[src/rtl/sd_stream_packer.sv]
// Packs a byte stream into WORD_BYTES-wide words tagged round-robin by channel, buffered in a show-ahead FIFO.
// Latency: a completed word reaches the registered head one cycle after its last byte; no backpressure upstream, words dropped when full.
module sd_stream_packer #(
    parameter int WORD_BYTES = 4,
    parameter int BIG_ENDIAN = 1,
    parameter int FIFO_DEPTH = 16,
    parameter int NUM_CH     = 2,
    localparam int CH_W      = (NUM_CH > 1) ? $clog2(NUM_CH) : 1,
    localparam int DW        = 8 * WORD_BYTES,
    localparam int LW        = $clog2(FIFO_DEPTH) + 1
) (
    input  logic            clk,
    input  logic            rst,
    input  logic            in_valid,
    input  logic [7:0]      in_byte,
    input  logic            flush,
    output logic            out_valid,
    input  logic            out_ready,
    output logic [DW-1:0]   out_data,
    output logic [CH_W-1:0] out_ch,
    output logic            out_last,
    output logic [LW-1:0]   fifo_level,
    output logic            overflow,
    output logic [15:0]     drop_cnt
);

    localparam int KW = (WORD_BYTES > 1) ? $clog2(WORD_BYTES) : 1;
    localparam int AW = $clog2(FIFO_DEPTH);

    typedef struct packed {
        logic            last;
        logic [CH_W-1:0] ch;
        logic [DW-1:0]   data;
    } entry_t;

    function automatic int lane_lsb(input int lane);
        return (BIG_ENDIAN != 0) ? 8 * (WORD_BYTES - 1 - lane) : 8 * lane;
    endfunction

    // ---------------- byte packer ----------------
    logic [KW-1:0]   byte_idx;
    logic [CH_W-1:0] ch_cnt;
    logic [CH_W-1:0] ch_next;
    logic [DW-1:0]   acc;
    logic [DW-1:0]   word_cur;
    logic            word_done;
    logic            push_req;
    entry_t          push_ent;

    // acc keeps unfilled lanes at zero, so a flushed partial word is already padded
    always_comb begin
        word_cur = acc;
        if (in_valid) begin
            for (int l = 0; l < WORD_BYTES; l++) begin
                if (byte_idx == KW'(l)) begin
                    word_cur[lane_lsb(l) +: 8] = in_byte;
                end
            end
        end
    end

    assign word_done = in_valid && (byte_idx == KW'(WORD_BYTES - 1));
    assign push_req  = word_done || (flush && (in_valid || (byte_idx != '0)));
    assign ch_next   = (ch_cnt == CH_W'(NUM_CH - 1)) ? '0 : ch_cnt + 1'b1;
    assign push_ent  = '{last: flush, ch: ch_cnt, data: word_cur};

    always_ff @(posedge clk or posedge rst) begin
        if (rst) begin
            byte_idx <= '0;
            ch_cnt   <= '0;
            acc      <= '0;
        end else if (flush) begin
            byte_idx <= '0;
            ch_cnt   <= '0;
            acc      <= '0;
        end else if (in_valid) begin
            if (word_done) begin
                byte_idx <= '0;
                acc      <= '0;
                // advances even if the FIFO drops the word, so the I/Q phase survives overflow
                ch_cnt   <= ch_next;
            end else begin
                byte_idx <= byte_idx + 1'b1;
                acc      <= word_cur;
            end
        end
    end

    // ---------------- word FIFO with registered head ----------------
    entry_t        mem [FIFO_DEPTH];
    logic [AW:0]   wr_ptr;
    logic [AW:0]   rd_ptr;
    logic [AW:0]   rd_nxt;
    logic [AW:0]   wr_nxt;
    logic          pop;
    logic          full;
    logic          do_push;
    logic          drop;
    logic          head_vld_nxt;
    entry_t        head_src;

    assign fifo_level   = wr_ptr - rd_ptr;
    assign pop          = out_valid && out_ready;
    assign full         = (fifo_level == LW'(FIFO_DEPTH));
    assign do_push      = push_req && (!full || pop);
    assign drop         = push_req && !do_push;
    assign rd_nxt       = rd_ptr + {{AW{1'b0}}, pop};
    assign wr_nxt       = wr_ptr + {{AW{1'b0}}, do_push};
    assign head_vld_nxt = (wr_nxt != rd_nxt);

    // The incoming word bypasses memory when it becomes the head straight away
    always_comb begin
        if (do_push && (wr_ptr == rd_nxt)) begin
            head_src = push_ent;
        end else begin
            head_src = mem[rd_nxt[AW-1:0]];
        end
    end

    always_ff @(posedge clk) begin
        if (do_push) begin
            mem[wr_ptr[AW-1:0]] <= push_ent;
        end
    end

    always_ff @(posedge clk or posedge rst) begin
        if (rst) begin
            wr_ptr    <= '0;
            rd_ptr    <= '0;
            out_valid <= 1'b0;
            out_data  <= '0;
            out_ch    <= '0;
            out_last  <= 1'b0;
        end else begin
            wr_ptr    <= wr_nxt;
            rd_ptr    <= rd_nxt;
            out_valid <= head_vld_nxt;
            if (head_vld_nxt) begin
                out_data <= head_src.data;
                out_ch   <= head_src.ch;
                out_last <= head_src.last;
            end
        end
    end

    always_ff @(posedge clk or posedge rst) begin
        if (rst) begin
            overflow <= 1'b0;
            drop_cnt <= '0;
        end else if (drop) begin
            overflow <= 1'b1;
            if (drop_cnt != 16'hFFFF) begin
                drop_cnt <= drop_cnt + 16'd1;
            end
        end
    end

endmodule

[config.mk]
export PLATFORM = asap7
export DESIGN_NAME = sd_stream_packer
export DESIGN_NICKNAME = d
export VERILOG_FILES = /design/src/rtl/sd_stream_packer.sv
export SDC_FILE = /design/constraint.sdc
export NUM_CORES = 1
export LEC_CHECK = 0
export ABC_AREA = 1
export BUFFER_PORTS_ARGS = -buffer_cell BUFx2_ASAP7_75t_R
export CORE_MARGIN = 2.5
export CORE_UTILIZATION = 55
export CORNER = WC
export DETAILED_ROUTE_END_ITERATION = 10
export PLACE_DENSITY = 0.78
export SYNTH_ARGS = -nofsm -noshare
export SYNTH_HDL_FRONTEND = slang
export SYNTH_SLANG_ARGS = --single-unit
[constraint.sdc]
# times in ps, capacitances in fF
create_clock -name clk -period 680 [get_ports clk]
set_input_delay 68 -clock clk [delete_from_list [all_inputs] [get_ports clk]]
set_output_delay 68 -clock clk [all_outputs]
set_load 2 [all_outputs]
[asap7_excerpts/config.mk]
# Some lines of asap7/config.mk
# A value set with ?= is a default, which the design's own settings replace.
export DONT_USE_CELLS          = *x1p*_ASAP7* *xp*_ASAP7*
export DONT_USE_CELLS          += SDF* ICG*
export PLACE_DENSITY ?= 0.60
export MIN_ROUTING_LAYER       ?= M2
export MIN_CLK_ROUTING_LAYER   ?= M4
export MAX_ROUTING_LAYER       ?= M7
[asap7_excerpts/tech.lef]
# Some lines of asap7/lef/asap7_tech_1x_201209.lef
LAYER M2
  TYPE ROUTING ;
  DIRECTION HORIZONTAL ;
  WIDTH 0.018 ;
  PITCH 0.045 0.036 ;
END M2
LAYER M3
  TYPE ROUTING ;
  DIRECTION VERTICAL ;
  PITCH 0.036 ;
  WIDTH 0.018 ;
END M3
LAYER M4
  TYPE ROUTING ;
  DIRECTION HORIZONTAL ;
  PITCH 0.048 ;
  WIDTH 0.024 ;
END M4
LAYER M5
  TYPE ROUTING ;
  DIRECTION VERTICAL ;
  PITCH 0.048 ;
  WIDTH 0.024 ;
END M5
LAYER M6
  TYPE ROUTING ;
  DIRECTION HORIZONTAL ;
  PITCH 0.064 ;
  WIDTH 0.032 ;
END M6
LAYER M7
  TYPE ROUTING ;
  DIRECTION VERTICAL ;
  PITCH 0.064 ;
  WIDTH 0.032 ;
  TYPE ROUTING ;
  DIRECTION VERTICAL ;
END M7
# Some lines of asap7/lef/asap7sc7p5t_28_R_1x_220121a.lef
SITE asap7sc7p5t
  CLASS CORE ;
  SIZE 0.054 BY 0.270 ;
END asap7sc7p5t
[asap7_excerpts/setRC.tcl]
# Some lines of asap7/setRC.tcl
# Resistance in kohm and capacitance in fF, per um of wire. Final timing uses extracted values instead.
set_layer_rc -layer M2 -resistance 4.62311E-02 -capacitance 1.84542E-01
set_layer_rc -layer M3 -resistance 3.63251E-02 -capacitance 1.53955E-01
set_layer_rc -layer M4 -resistance 2.03083E-02 -capacitance 1.89434E-01
set_layer_rc -layer M5 -resistance 1.93005E-02 -capacitance 1.71593E-01
set_layer_rc -layer M6 -resistance 1.18619E-02 -capacitance 1.76146E-01
set_layer_rc -layer M7 -resistance 1.25311E-02 -capacitance 1.47030E-01
set_wire_rc -signal -resistance 3.23151E-02 -capacitance 1.73323E-01
set_wire_rc -clock -resistance 5.13971E-02 -capacitance 1.44549E-01
[asap7_excerpts/cells.lib]
/* An excerpt, not the whole library; the values are those that the flow read. Cells: for some kinds
   of gate, the type with the most instances after synthesis (run 1). It also covers part of the
   worst setup path after synthesis (run 1). Some of that path's arcs have their delay table, with
   only the index points near the path's slews and loads. Of an arc's conditions, only those that
   set its delay on the path are kept. Further tables are examples, with their first few index
   points only. All files have the units and conditions of the first. Everything else is left out.
   */
/* asap7/lib/NLDM/asap7sc7p5t_AO_RVT_SS_nldm_211120.lib.gz */
library (asap7sc7p5t_AO_RVT_SS_nldm_211120) {
  delay_model : table_lookup;
  capacitive_load_unit (1,ff);
  leakage_power_unit : "1pW";
  time_unit : "1ps";
  voltage_unit : "1V";
  nom_temperature : 100;
  nom_voltage : 0.63;
  operating_conditions (PVT_0P63V_100C) {
    process : 1;
    temperature : 100;
    voltage : 0.63;
  }
  lu_table_template (delay_template_7x7_x1) {
    variable_1 : input_net_transition;
    variable_2 : total_output_net_capacitance;
  }
  power_lut_template (power_template_7x7_x1) {
    variable_1 : input_transition_time;
    variable_2 : total_output_net_capacitance;
  }
  cell (AO21x1_ASAP7_75t_R) {
    area : 0.08748;
    leakage_power () {
      value : 1595.57;
    }
    pin (Y) {
      direction : output;
      function : "(A1 * A2) + (B)";
      internal_power () {
        related_pin : "B";
        when : "(!A1 * !A2)";
        rise_power (power_template_7x7_x1) {
          index_1 ("5, 10, 20");
          index_2 ("0.72, 1.44");
          values ( \
            "0.0825674, 0.085276", \
            "0.0801757, 0.0829891", \
            "0.0757783, 0.0782676" \
          );
        }
      }
    }
    pin (A1) {
      direction : input;
      capacitance : 0.514506;
    }
    pin (A2) {
      direction : input;
      capacitance : 0.528252;
    }
    pin (B) {
      direction : input;
      capacitance : 0.529141;
    }
  }
  cell (AOI21x1_ASAP7_75t_R) {
    area : 0.11664;
    pin (Y) {
      direction : output;
      function : "(!A1 * !B) + (!A2 * !B)";
      timing () {
        related_pin : "A2";
        timing_sense : negative_unate;
        timing_type : combinational;
        cell_fall (delay_template_7x7_x1) {
          index_1 ("40, 80");
          index_2 ("0.72, 1.44");
          values ( \
            "18.6395, 22.541", \
            "24.4208, 29.4276" \
          );
        }
      }
    }
    pin (A1) {
      direction : input;
      capacitance : 1.02945;
    }
    pin (A2) {
      direction : input;
      capacitance : 0.885352;
    }
    pin (B) {
      direction : input;
      capacitance : 1.06635;
    }
  }
}
/* asap7/lib/NLDM/asap7sc7p5t_INVBUF_RVT_SS_nldm_220122.lib.gz */
library (asap7sc7p5t_INVBUF_RVT_SS_nldm_211120) {
  cell (BUFx2_ASAP7_75t_R) {
    area : 0.0729;
    leakage_power () {
      value : 1885.9;
    }
    pin (Y) {
      direction : output;
      function : "A";
    }
    pin (A) {
      direction : input;
      capacitance : 0.5065;
    }
  }
  cell (INVx1_ASAP7_75t_R) {
    area : 0.04374;
    leakage_power () {
      value : 707.158;
    }
    pin (Y) {
      direction : output;
      function : "!A";
    }
    pin (A) {
      direction : input;
      capacitance : 0.578766;
    }
  }
}
/* asap7/lib/NLDM/asap7sc7p5t_OA_RVT_SS_nldm_211120.lib.gz */
library (asap7sc7p5t_OA_RVT_SS_nldm_211120) {
  lu_table_template (delay_template_7x7_x1) {
    variable_1 : input_net_transition;
    variable_2 : total_output_net_capacitance;
  }
  cell (OAI21x1_ASAP7_75t_R) {
    area : 0.11664;
    pin (Y) {
      direction : output;
      function : "(!A1 * !A2) + (!B)";
      timing () {
        related_pin : "B";
        timing_sense : negative_unate;
        timing_type : combinational;
        when : "(!A1 * A2)";
        cell_fall (delay_template_7x7_x1) {
          index_1 ("5, 10, 20, 40");
          index_2 ("0.72, 1.44, 2.88");
          values ( \
            "11.4153, 14.6976, 21.1678", \
            "12.956, 16.2643, 22.6897", \
            "16.2831, 19.6217, 26.0018", \
            "21.2404, 25.5968, 32.918" \
          );
        }
      }
    }
    pin (A1) {
      direction : input;
      capacitance : 1.02824;
    }
    pin (A2) {
      direction : input;
      capacitance : 0.874367;
    }
    pin (B) {
      direction : input;
      capacitance : 1.16756;
    }
  }
}
/* asap7/lib/NLDM/asap7sc7p5t_SEQ_RVT_SS_nldm_220123.lib */
library (asap7sc7p5t_SEQ_RVT_SS_nldm_220123) {
  power_lut_template (passive_power_template_7x1) {
    variable_1 : input_transition_time;
  }
  cell (DFFHQNx1_ASAP7_75t_R) {
    area : 0.2916;
    leakage_power () {
      value : 3148.24;
    }
    pin (QN) {
      direction : output;
      function : "IQN";
    }
    pin (CLK) {
      direction : input;
      capacitance : 0.446638;
      internal_power () {
        when : "(!D * !QN)";
        fall_power (passive_power_template_7x1) {
          index_1 ("5, 10");
          values ( \
            "0.451302, 0.449199" \
          );
        }
      }
    }
    pin (D) {
      direction : input;
      capacitance : 0.524726;
    }
    ff (IQN,IQNN) {
      clocked_on : "CLK";
      next_state : "!D";
    }
  }
}
/* asap7/lib/NLDM/asap7sc7p5t_SIMPLE_RVT_SS_nldm_211120.lib.gz */
library (asap7sc7p5t_SIMPLE_RVT_SS_nldm_211120) {
  lu_table_template (delay_template_7x7_x1) {
    variable_1 : input_net_transition;
    variable_2 : total_output_net_capacitance;
  }
  cell (FAx1_ASAP7_75t_R) {
    area : 0.20412;
    pin (CON) {
      direction : output;
      function : "(!A * !B) + (!A * !CI) + (!B * !CI)";
      timing () {
        related_pin : "CI";
        timing_sense : negative_unate;
        timing_type : combinational;
        when : "(!A * B)";
        cell_rise (delay_template_7x7_x1) {
          index_1 ("20, 40");
          index_2 ("0.72, 1.44, 2.88");
          values ( \
            "32.0129, 41.5366, 60.1928", \
            "38.159, 47.5405, 66.3862" \
          );
        }
      }
    }
    pin (SN) {
      direction : output;
      function : "(A * B * !CI) + (A * !B * CI) + (!A * B * CI) + (!A * !B * !CI)";
    }
    pin (A) {
      direction : input;
      capacitance : 1.68142;
    }
    pin (B) {
      direction : input;
      capacitance : 1.83977;
    }
    pin (CI) {
      direction : input;
      capacitance : 1.3961;
    }
  }
  cell (NAND2x1_ASAP7_75t_R) {
    area : 0.08748;
    pin (Y) {
      direction : output;
      function : "(!A) + (!B)";
      timing () {
        related_pin : "B";
        timing_sense : negative_unate;
        timing_type : combinational;
        cell_rise (delay_template_7x7_x1) {
          index_1 ("40, 80");
          index_2 ("1.44, 2.88");
          values ( \
            "29.3877, 39.2225", \
            "39.3122, 52.6255" \
          );
        }
      }
    }
    pin (A) {
      direction : input;
      capacitance : 0.924899;
    }
    pin (B) {
      direction : input;
      capacitance : 0.924444;
    }
  }
  cell (NOR2x1_ASAP7_75t_R) {
    area : 0.08748;
    leakage_power () {
      value : 1352.53;
    }
    pin (Y) {
      direction : output;
      function : "(!A * !B)";
    }
    pin (A) {
      direction : input;
      capacitance : 0.940205;
    }
    pin (B) {
      direction : input;
      capacitance : 0.955654;
    }
  }
  cell (NOR2x2_ASAP7_75t_R) {
    area : 0.1458;
    pin (Y) {
      direction : output;
      function : "(!A * !B)";
      timing () {
        related_pin : "A";
        timing_sense : negative_unate;
        timing_type : combinational;
        cell_fall (delay_template_7x7_x1) {
          index_1 ("20, 40, 80");
          index_2 ("11.52, 23.04");
          values ( \
            "42.2903, 70.3239", \
            "49.7861, 77.8658", \
            "65.4783, 93.3332" \
          );
        }
      }
    }
    pin (A) {
      direction : input;
      capacitance : 1.81013;
    }
    pin (B) {
      direction : input;
      capacitance : 1.92722;
    }
  }
}
# Use of the excerpt's cells after synthesis (run 1)
# cell_type count total_area_um2
set synth_cell_usage {}
lappend synth_cell_usage {AO21x1 963 84.243}
lappend synth_cell_usage {NOR2x1 596 52.138}
lappend synth_cell_usage {DFFHQNx1 544 158.630}
lappend synth_cell_usage {BUFx2 266 19.391}
lappend synth_cell_usage {AOI21x1 182 21.228}
lappend synth_cell_usage {INVx1 162 7.086}
lappend synth_cell_usage {NAND2x1 160 13.997}
lappend synth_cell_usage {OAI21x1 125 14.580}
lappend synth_cell_usage {NOR2x2 4 0.583}
lappend synth_cell_usage {FAx1 1 0.204}
lappend synth_cell_usage {{types not in the excerpt (29)} 470 82.537}
lappend synth_cell_usage {total 3473 454.619}

# Worst setup path after synthesis (run 1), arc by arc
# OpenSTA, ideal clock, no wires.
dict set report synth_path_start {
  path_kind {reg2reg}
  launch_clk_at_ps 0.0
}
# cell_type arc edges input_slew_ps fanout output_load_fF cell_delay_ps
set synth_arcs {}
lappend synth_arcs {DFFASRHQNx1 {CLK to QN} {rise to fall} 0.0 1 2.17 95.1}
lappend synth_arcs {BUFx12f {A to Y} {fall to fall} 52.6 8 10.83 42.2}
lappend synth_arcs {INVx8 {A to Y} {fall to rise} 18.6 6 7.17 15.5}
lappend synth_arcs {NOR2x2 {B to Y} {rise to fall} 18.4 2 3.30 19.9}
lappend synth_arcs {FAx1 {CI to CON} {fall to rise} 36.4 2 2.58 61.4}
lappend synth_arcs {XOR2x1 {B to Y} {rise to rise} 110.3 2 2.49 60.2}
lappend synth_arcs {NAND2x2 {B to Y} {rise to fall} 55.0 2 2.17 22.6}
lappend synth_arcs {INVx2 {A to Y} {fall to rise} 25.3 1 1.17 14.6}
lappend synth_arcs {OAI21x1 {B to Y} {rise to fall} 15.8 1 0.87 15.6}
lappend synth_arcs {OAI21x1 {A2 to Y} {fall to rise} 23.3 6 6.43 56.2}
lappend synth_arcs {NOR2x2 {B to Y} {rise to fall} 101.2 8 6.53 53.8}
lappend synth_arcs {NAND2x1 {B to Y} {fall to rise} 56.3 3 2.80 44.0}
lappend synth_arcs {AOI21x1 {A2 to Y} {rise to fall} 55.9 1 0.87 21.9}
lappend synth_arcs {OAI21x1 {A2 to Y} {fall to rise} 23.6 1 1.76 26.5}
lappend synth_arcs {NOR2x2 {A to Y} {rise to fall} 41.1 8 12.55 52.7}
lappend synth_arcs {BUFx12f {A to Y} {fall to fall} 72.5 10 24.67 54.5}
lappend synth_arcs {NAND3x2 {A to Y} {fall to rise} 31.4 1 1.91 25.1}
lappend synth_arcs {NAND2x2 {B to Y} {rise to fall} 38.3 1 0.52 14.3}
dict set report synth_capture {
  t_arrival_ps 696.0
  required_ps 667.7
  path_slack_ps -28.3
}

==> results of run 1 <==
-- layer usage --
metal | share of wire, % | wire length, um | vias to the layer above | track usage, %
M2 | 35 | 3770 | 17300 | 24.6
M4 | 13 | 1380 | 183 | 1.78
M5 | 1.3 | 143 | 4 | 1.04
M1 | - | - | 11800 | -
M3 | 51 | 5430 | 2083 | 21.1
M6 | 0.093 | 10 | 0 | 0
M7 | 0 | 0 | - | 0
-- report_power, final --
group	switching, mW	internal, mW	leakage [nW]	total (mW)
Clock	0.307	0.381	344	0.689
Sequential	0.279	1.61	1860	1.89
Combinational	1.72	1.58	3980	3.30
Total	2.31	3.57	6180	5.88
-- through the flow --
step | utilization, % | std cells
finish | 62.6 | 3985
global placement | 58.2 | 3849
detailed placement | 58.2 | 3849
global route | 62.6 | 3985
floorplan | - | 3569
CTS | 60.8 | 3937
-- sequential cells by signal (all words and copies together), names as in the netlist --
name,flops
byte_idx,2
out_ch,1
rd_ptr,5
out_data,32
drop_cnt,16
overflow,1
out_last,1
out_valid,1
wr_ptr,5
ch_cnt,1
acc,32
mem,544
-- final cells by class --
cell class	instances	area [um2]
Sequential cell	641	195
Tie cell	97	4.24
Timing Repair Buffer	389	47.2
Clock inverter	6	0.510
Tap cell	263	7.67
Fill cell	3986	304
Multi-Input combinational cell	2359	231
Clock buffer	62	15.8
Inverter	168	7.68
-- cell usage after synthesis (2+ instances only) --
library cell,count
NAND2x1,160
OA21x2,103
AND3x1,19
NOR2x2,4
BUFx4f,3
OR3x1,39
BUFx3,19
AO21x1,963
NAND2x2,33
INVx1,162
NAND3x1,22
NOR2x1,596
XOR2x1,2
BUFx12f,4
INVx2,5
AOI22x1,2
DFFASRHQNx1,97
DFFHQNx1,544
AND4x1,4
AND2x2,49
BUFx2,266
OAI21x1,125
NAND3x2,20
BUFx4,2
AOI21x1,182
XOR2x2,23
XNOR2x2,4
BUFx5,3
BUFx6f,8
-- cells by family after synthesis --
| family | Yosys count | synth area share, % |
|---|---|---|
| adder cells (fa/ha/maj) | 1 | 0.0449 |
| flip-flops | 641 | 43.0 |
| AO/OA/AOI/OAI | 1376 | 28.8 |
| XOR/XNOR | 29 | 1.03 |
| other | 1 | 0.00962 |
| AND/OR/NAND/NOR | 952 | 20.1 |
| buffers and inverters | 473 | 6.97 |
-- final timing paths --
| path | endpoint | start | depth (start not counted) |
|---|---|---|---|
| max in group asynchronous | out_data[21] | rst | 5 |
| max reg2reg | out_data[7] | wr_ptr[0] | 15 |
| min in group clk | byte_idx[1] | in_valid | 4 |
| min reg2reg | overflow | overflow | 1 |
| min | drop_cnt[1] | rst | 4 |
| max | out_data[7] | wr_ptr[0] | 15 |
-- worst max-delay path, stage by stage, from the launching register on --
cell,delay [ps]
DFFASRHQNx1,126
BUFx3,63
XOR2x2,67
NOR3x2,25
NAND2x2,30
INVx2,15
OAI21x1,12
OAI21x1,37
NOR2x2,46
NAND2x1,33
NAND3x1,35
NAND2x1,26
NAND2x2,58
BUFx6f,53
OAI21x1,23
NAND2x2,19
-- what timing repair did --
action | 4_1_cts | 5_1_grt
endpoints found under the setup margin | 378 | 484
hold buffers | 3 | 0
setup buffers | 8 | 21
gates resized for setup | 65 | 192
endpoints found under the hold margin | 38 | 0
pin swaps | 30 | 31
gates cloned | 9 | 28
==> results.md, run 1 <==
- Final setup fails: 95
- Total wire length: 10.7 mm
- DRT Pass-1 Iters: 6
- Slew headroom: between 10 and 15%
- Final nets: roughly 3700
- Diodes inserted: 0
- Crit path time final: 719 ps
- First-pass GRT wire length: 15.0 mm
- Largest net degree at the start of global routing: 52
- Cells after Synth: 3473
- R2R setup slack: -39 ps
- Unrepaired setup endpoints after global routing: yes
- Die Height: 33.8 um
- Post-synth top area cell: DFFHQNx1
- Warning count from the yosys run: 1
- Slew @ Worst Pin: approximately 270 ps
- Hold Slack: 4.03 ps
- Worst EP required: 778 ps
- Syn_area_per_cell: between 0.1 and 0.15 um2
- Worst-path fanout max: 7
- CTS tree: built
- I/O Pins: 70
- DP Wirelength: 6.49 mm
- Setup Crit Path Kind: flip-flop to flip-flop
- Max Cap Viol: 0
- Fmax: about 1400 MHz
- Slew Limit Fails: 0
- Worst skew pair latency: 139 ps
- Worst Hold Class: input pin to async pin
- Fraction of layout cells with a size suffix above 1: 20.2%
- CP arrival: between 800 and 900 ps
- Max Clock Skew: between 15 and 20 ps
- Clk slew on worst S/H paths: around 24 ps
- Vias per cell: about 7.9
- Avg WL per Cell: 2.69 um
- GPL Wtd Cong: roughly 0.57
- Cell row count: 105
- Violated checks: negative setup slack
- Yosys cell types: 39
- Leakage power: around 6200 nW
- Most frequent cells in the layout: 963 x AO21x1, 571 x NOR2x1, 544 x DFFHQNx1, 188 x BUFx2, 182 x AOI21x1
- Seq/Total Area, Yosys: between 40% and 50%
- Type of destination of the critical path: flip-flop
- Main synth FF type: DFFHQNx1
- Final period utilization: 106%
- Gr usage total: between 10 and 15%
- Pre-CTS WS: -36.5 ps
- Synth top area share: 34.9%
- Startpoint Class: flip-flop
- Starting DRT DRC Count: 738
- Most common cell after layout, fill and taps aside: AO21x1
- Overall die width: 33.8 um
- DRC violations left: 0
- Final Instance Area: about 500 um2
- H-tree Lvls: 2
- Clock root buffer: BUFx8
- Final Hold Fails: 0
- P per Cell Area: ~12000 mW/mm2
- Post-synthesis async set-or-reset flop share: roughly 15%
- CORE AREA: 813 um2
- Clock buffer depth: 3
- Vias in the first global route: 26700
- Final Power: 5.88 mW
- Maximum vdd drop: between 0.004 and 0.005 V
- Status: finished with violations
- FF+latch count, synth: 641
- Placed Area: 473 um2
- Setup TNS: -1518 ps
- Final ANT Viol Nets: 0
- Top post-synthesis cells by area: DFFHQNx1 35%, AO21x1 19%, NOR2x1 11%
- Area grow syn2layout: 12.0%
- Final worst slack: -38.6 ps
- Initial Util: 55.9%
- Mapped Area: 455 um2
- Port Buffer Count: 69
- Gr ovfl total: 0
- Clk sink count: 641
- Vias: around 31000
- Die area: 0.00114 mm2
- Cts bufs inserted: 37
Note: power is estimated with default switching activity, not from simulation.
==> run 2, diff against run 1 <==
--- a/config.mk
+++ b/config.mk
@@ -7,11 +7,12 @@
 export LEC_CHECK = 0
 export ABC_AREA = 1
 export BUFFER_PORTS_ARGS = -buffer_cell BUFx2_ASAP7_75t_R
+export CORE_ASPECT_RATIO = 2
 export CORE_MARGIN = 2.5
 export CORE_UTILIZATION = 55
 export CORNER = WC
 export DETAILED_ROUTE_END_ITERATION = 10
-export PLACE_DENSITY = 0.78
+export PLACE_DENSITY = 0.76
 export SYNTH_ARGS = -nofsm -noshare
 export SYNTH_HDL_FRONTEND = slang
 export SYNTH_SLANG_ARGS = --single-unit
==> constraint.sdc (replaced) <==
# times in ps, capacitances in fF
create_clock -name clk -period 720 [get_ports clk]
set_input_delay 72 -clock clk [delete_from_list [all_inputs] [get_ports clk]]
set_output_delay 72 -clock clk [all_outputs]
set_load 2 [all_outputs]
==> results.md, run 2 (synthesis results as in run 1) <==
- Status: finished with violations
- Violated checks: negative setup slack
- Setup Crit Path Kind: flip-flop to flip-flop
- DRT M2 WL: 3.39 mm (-10%)
- Worst EP required: 831 ps (+53 ps)
- Vias in the first global route: 27500 (+3.3%)
- CP bufs+invs: 5 (+2)
- Initial Util: 55.8% (-0.12 points)
- Vias: 30400 (-3.2%)
- Most common cell after layout, fill and taps aside: AO21x1
- Placed Area: 474 um2 (+0.25%)
- Final Instance Area: 491 um2 (-3.5%)
- Critical-path cell list: INVx8 -> NOR2x2 -> FAx1 -> OAI21x1 -> AOI21x1 -> BUFx3 -> XOR2x2 -> OAI21x1 -> BUFx3 -> OAI21x1 -> AOI21x1 -> NOR2x1 -> AOI21x1 -> BUFx6f -> BUFx12f -> NAND3x1 -> NAND2x1
- CP delay by family, top: buffers and inverters
- Type of destination of the critical path: flip-flop
- Largest net degree at the start of global routing: 61 (+17%)
- P per Cell Area: 11000 mW/mm2 (-4.8%)
- Diodes inserted: 0 (unchanged)
- Worst Hold Class: input pin to flip-flop
- Slowest stage delay, CP: 127 ps (about the same)
- First-pass GRT wire length: 15.8 mm (+5.7%)
- Clk sink count: 641 (unchanged)
- R2R Path End: out_data[26]
- Worst skew pair latency: 155 ps (+16 ps)
- Leakage power: 5500 nW (-11%)
- Area grow syn2layout: 8.04%
- Final worst slack: -1.52 ps (+37.1 ps)
- Unrepaired setup endpoints after global routing: yes
- DRC violations left: 0 (unchanged)
- Slew Limit Fails: 0 (unchanged)
- Die Height: 45.7 um (+35%)
- Fraction of layout cells with a size suffix above 1: 17.9% (-2.3 points)
- DP Wirelength: 7.67 mm (+18%)
- Startpoint Class: flip-flop
- Cell row count: 149 (+42%)
- Slew @ Worst Pin: 259 ps (-13.9 ps)
- CP arrival: 833 ps (+16 ps)
- Pre-CTS WS: -10.7 ps (+25.8 ps)
- Cts bufs inserted: 31 (-16%)
- Final Hold Fails: 0 (unchanged)
- Number of flip-flops in the largest register: 544 (unchanged)
- DR WL M3: 6.01 mm (+11%)
- Crit path time final: 722 ps (+2.91 ps)
- M4 wire len: 862 um (-37%)
- Clk slew on worst S/H paths: 29 ps (+5 ps)
- Max Cap Viol: 0 (unchanged)
- I/O Pins: 70 (unchanged)
- Final setup fails: 1 (-99%)
- H-tree Lvls: 1 (-1)
- Most frequent cells in the layout: 963 x AO21x1, 595 x NOR2x1, 544 x DFFHQNx1, 187 x BUFx2, 182 x AOI21x1
- Reg2reg start: wr_ptr[0]
- GPL Wtd Cong: 0.592 (+3.7%)
- Overall die width: 25.3 um (-25%)
- Clock buffer depth: 3 (unchanged)
- Hold depth: 4
- Worst-path fanout max: 8 (+1)
- Gr usage total: 10.7% (+0.60 points)
- CTS tree: built
- Vias per cell: 7.67 (-2.6%)
- Final Non-Filler Cells: 3962 (-0.58%)
- Port Buffer Count: 69 (unchanged)
- DRT Pass-1 Iters: 4 (-2)
- Final nets: 3658 (-1.3%)
- CORE AREA: 815 um2 (+0.22%)
- Final ANT Viol Nets: 0 (unchanged)
- Min-Delay Endpoint: acc[18]
- Worst R2R Path Depth: 17 (+2)
- Final period utilization: 100% (-5.5 points)
- R2R setup slack: -2 ps (+37 ps)
- Max Clock Skew: 20.9 ps (+5.41 ps)
- Post-Place Cells: 3882 (+0.86%)
- Hold path start: in_byte[2]
- Clock root buffer: BUFx8
- Gr ovfl total: 0 (unchanged)
- Avg WL per Cell: 2.68 um (-0.55%)
- Hold Slack: 4.95 ps (+0.919 ps)
- Maximum vdd drop: 0.00453 V (+2.0%)
- Fmax: 1390 MHz (-0.40%)
- Total wire length: 10.6 mm (-1.1%)
- Slew headroom: 19.1% (+4.3 points)
- Starting DRT DRC Count: 557 (-25%)
- Worst-path cell with the longest stage delay: DFFASRHQNx1
- Die area: 0.00116 mm2 (+1.5%)
[run 2: cell types whose count changed in the layout (fill, tap and decap cells not counted), sizes merged]
cell / change
CKINVDC: +1
NOR2: -1
BUF: -61
INV: +3
[run 2: stage by stage]
step / power [mW] / setup TNS [ps] / util, %
final: 5.40 / -1.52 / 60.3
after CTS: 5.37 / -156 / 60.0
after global placement: 4.81 / -16.8 / 58.2
after detailed placement: 4.83 / -281 / 58.2
after floorplan: 4.32 / 0 / -
after global routing: 5.57 / -462 / 60.3
[run 2: how the worst max path moves through the flow]
stage                     startpoint      endpoint  depth (start not counted)
after detailed placement   wr_ptr[0]   out_data[5]                         14
after floorplan            wr_ptr[0]  out_data[10]                         17
after global routing       wr_ptr[0]  out_data[26]                         17
after global placement     wr_ptr[0]  out_data[12]                         14
after CTS                  wr_ptr[0]    mem[2][10]                         14
final                      wr_ptr[0]  out_data[26]                         17
[run 2: final cells by class]
cell class / count / area (um2)
Fill cell: 4173 / 323
Tie cell: 97 / 4.24
Multi-Input combinational cell: 2358 / 228
Sequential cell: 641 / 195
Clock inverter: 10 / 1.02
Timing Repair Buffer: 347 / 35.0
Inverter: 168 / 7.68
Clock buffer: 43 / 11.5
Tap cell: 298 / 8.69
[run 2: repair_timing]
item	in CTS	in global routing
hold endpoints to repair	41	0
pin swaps	6	20
endpoints found under the setup margin	303	371
setup buffers	7	13
hold buffers	7	0
cloned	1	0
gates resized for setup	25	20
[run 2: routing by layer]
| layer | vias up | global-route usage (%) | share of wire (%) |
|---|---|---|---|
| M7 | - | 0 | 0 |
| M6 | 0 | 0 | 0 |
| M5 | 0 | 2.41 | 3.2 |
| M4 | 157 | 1.38 | 8.1 |
| M3 | 1504 | 25.6 | 57 |
| M2 | 17100 | 21.4 | 32 |
| M1 | 11700 | - | - |
[run 2: power by group]
group | total, mW | internal, mW | switching [mW]
clock network | 0.548 | 0.269 | 0.279
registers | 1.78 | 1.51 | 0.258
logic | 3.08 | 1.45 | 1.62
[run 2: worst min-delay path, cell delays in order]
cell and delay, ps:
BUFx2 28, INVx1 23, OA21x2 42, NOR2x1 15
==> run 3, diff against run 2 <==
--- a/config.mk
+++ b/config.mk
@@ -13,6 +13,8 @@
 export CORNER = WC
 export DETAILED_ROUTE_END_ITERATION = 10
 export PLACE_DENSITY = 0.76
+export SKIP_CTS_REPAIR_TIMING = 1
+export SLEW_MARGIN = 20
 export SYNTH_ARGS = -nofsm -noshare
 export SYNTH_HDL_FRONTEND = slang
 export SYNTH_SLANG_ARGS = --single-unit
==> results.md, run 3 (synthesis results as in run 1) <==
- CORE AREA: 815 um2 (unchanged)
- I/O Pins: 70 (unchanged)
- Gr ovfl total: 0 (unchanged)
- DRT Pass-1 Iters: 4 (unchanged)
- GPL Wtd Cong: 0.592 (unchanged)
- Avg WL per Cell: 2.69 um (+0.27%)
- Critical-path cell list: INVx8 -> NOR2x2 -> FAx1 -> OAI21x1 -> AOI21x1 -> BUFx3 -> XOR2x2 -> OAI21x1 -> NOR2x2 -> NAND2x1 -> BUFx6f -> NOR2x2 -> BUFx10 -> NOR2x1 -> AO21x1
- H-tree Lvls: 1 (unchanged)
- Setup Crit Path Kind: flip-flop to flip-flop
- Type of destination of the critical path: flip-flop
- Cts bufs inserted: 31 (unchanged)
- Leakage power: 5620 nW (+2.2%)
- Cell row count: 149 (unchanged)
- First-pass GRT wire length: 15.7 mm (-0.51%)
- DRT M2 WL: 3.38 mm (-0.35%)
- Worst-path cell with the longest stage delay: DFFASRHQNx1
- Final worst slack: -16.0 ps (-14.5 ps)
- Slew @ Worst Pin: 217 ps (-42.0 ps)
- Fmax: 1360 MHz (-2.0%)
- Hold depth: 4 (unchanged)
- CP delay by family, top: simple AND/OR/NAND/NOR gates
- Gr usage total: 10.6% (-0.065 points)
- Max Clock Skew: 20.8 ps (-0.0566 ps)
- R2R setup slack: -16 ps (-14 ps)
- Slew headroom: 32.2% (+13 points)
- CP bufs+invs: 4 (-1)
- Slowest stage delay, CP: 127 ps (about the same)
- Unrepaired setup endpoints after global routing: yes
- Starting DRT DRC Count: 613 (+10%)
- Fraction of layout cells with a size suffix above 1: 18.2% (+0.36 points)
- Multi-input logic area: 228 um2 (+0.17%)
- Most frequent CP cell: NOR2x2
- CP arrival: 856 ps (+23 ps)
- Final Power: 5.43 mW (+0.58%)
- Die Height: 45.7 um (unchanged)
- Worst Hold Class: input pin to flip-flop
- Clock buffer depth: 3 (unchanged)
- Reg area: 195 um2 (unchanged)
- Initial Util: 55.8% (unchanged)
- Levels on crit path: 15 (-2)
- Most frequent cells in the layout: 963 x AO21x1, 592 x NOR2x1, 544 x DFFHQNx1, 187 x BUFx2, 182 x AOI21x1
- Pre-CTS WS: -10.7 ps (unchanged)
- Vias: 30700 (+0.93%)
- Most common cell after layout, fill and taps aside: AO21x1
- DRC violations left: 0 (unchanged)
- Port Buffer Count: 69 (unchanged)
- Clk slew on worst S/H paths: 28 ps (about the same)
- Worst skew pair latency: 155 ps (about the same)
- Overall die width: 25.3 um (unchanged)
- P per Cell Area: 11000 mW/mm2 (about the same)
- Vias in the first global route: 27400 (-0.45%)
- DR WL M3: 6.08 mm (+1.2%)
- Violated checks: negative setup slack
- Total wire length: 10.7 mm (+0.53%)
- Slew Limit Fails: 0 (unchanged)
- Area grow syn2layout: 8.69%
- Vias per cell: 7.72 (+0.68%)
- Max layer used: M6
- Worst EP required: 840 ps (+9 ps)
- Clk sink count: 641 (unchanged)
- Post-layout util: 60.7% (+0.36 points)
- Worst-path fanout max: 12 (+4)
- Startpoint Class: flip-flop
- Status: finished with violations
- Final nets: 3668 (+0.27%)
- Max Cap Viol: 0 (unchanged)
- Worst R2R Path Depth: 15 (-2)
- Crit path time final: 736 ps (+14.5 ps)
- Diodes inserted: 0 (unchanged)
- Hold Slack: 5.44 ps (+0.498 ps)
- # fillers: 4144 (-0.69%)
- Setup TNS: -395 ps (-393 ps)
- Number of flip-flops in the largest register: 544 (unchanged)
- Final setup fails: 54 (+53)
- Final ANT Viol Nets: 0 (unchanged)
- Clock root buffer: BUFx8
- Final period utilization: 102% (+2.0 points)
- Largest net degree at the start of global routing: 61 (unchanged)
- Final Hold Fails: 0 (unchanged)
- M4 wire len: 891 um (+3.4%)
- Die area: 0.00116 mm2 (unchanged)
- CTS tree: built
- DP Wirelength: 7.67 mm (unchanged)
- Maximum vdd drop: 0.00455 V (+0.52%)
==> run 3: cell types whose count changed in the layout (fill, tap and decap cells not counted) <==
cell     delta
AND3x1      -1
NOR2x2      +3
NAND2x1     -1
BUFx12f    +10
BUFx4f      -1
BUFx6f      +1
BUFx3       -1
NAND2x2     +2
AND3x2      +1
NOR2x1      -3
==> run 3: final timing paths <==
check,from,end
worst max-delay path,wr_ptr[0],mem[11][24]
worst min-delay path,in_byte[0],acc[8]
worst max register to register,wr_ptr[0],mem[11][24]
worst min register to register,overflow,overflow
max in group asynchronous,rst,out_data[14]
min in group asynchronous,rst,out_data[30]
==> run 3: area by class of cell <==
class	instances	area share, %
Clock buffer	43	2.33
Clock inverter	10	0.207
Inverter	168	1.55
Multi-Input combinational cell	2359	46.2
Sequential cell	641	39.5
Tap cell	298	1.76
Tie cell	97	0.859
Timing Repair Buffer	356	7.59
==> run 3: metrics by stage <==
stage / cell area, um2 / instances
CTS: 487 / 3935
floorplan: 459 / 3569
finish: 494 / 3972
detailed placement: 474 / 3882
global route: 494 / 3972
global placement: 474 / 3882
==> run 3: report_power, final <==
group          internal (mW)  total [mW]  leakage (nW)  switching, mW
clock                  0.269       0.547           260          0.278
combinational           1.47        3.11          3500           1.64
sequential              1.51        1.78          1860          0.258
==> run 3: worst register-to-register path: cells and delay by family (launching register included) <==
kind | cells | stage delay [ps]
xor gates and xnor gates | 1 | 40
DFF | 1 | 127
buffers and inverters | 4 | 160
AOI/OAI and AO/OA | 4 | 131
adders and majority gates | 1 | 61
and+or+nand+nor | 5 | 183
==> run 3: routing by layer <==
metal  vias up  GRT usage (%)
M7           -              0
M6           0              0
M5           2           2.36
M4         155           1.29
M3        1580           25.4
M2       17200           21.4
M1       11700              -
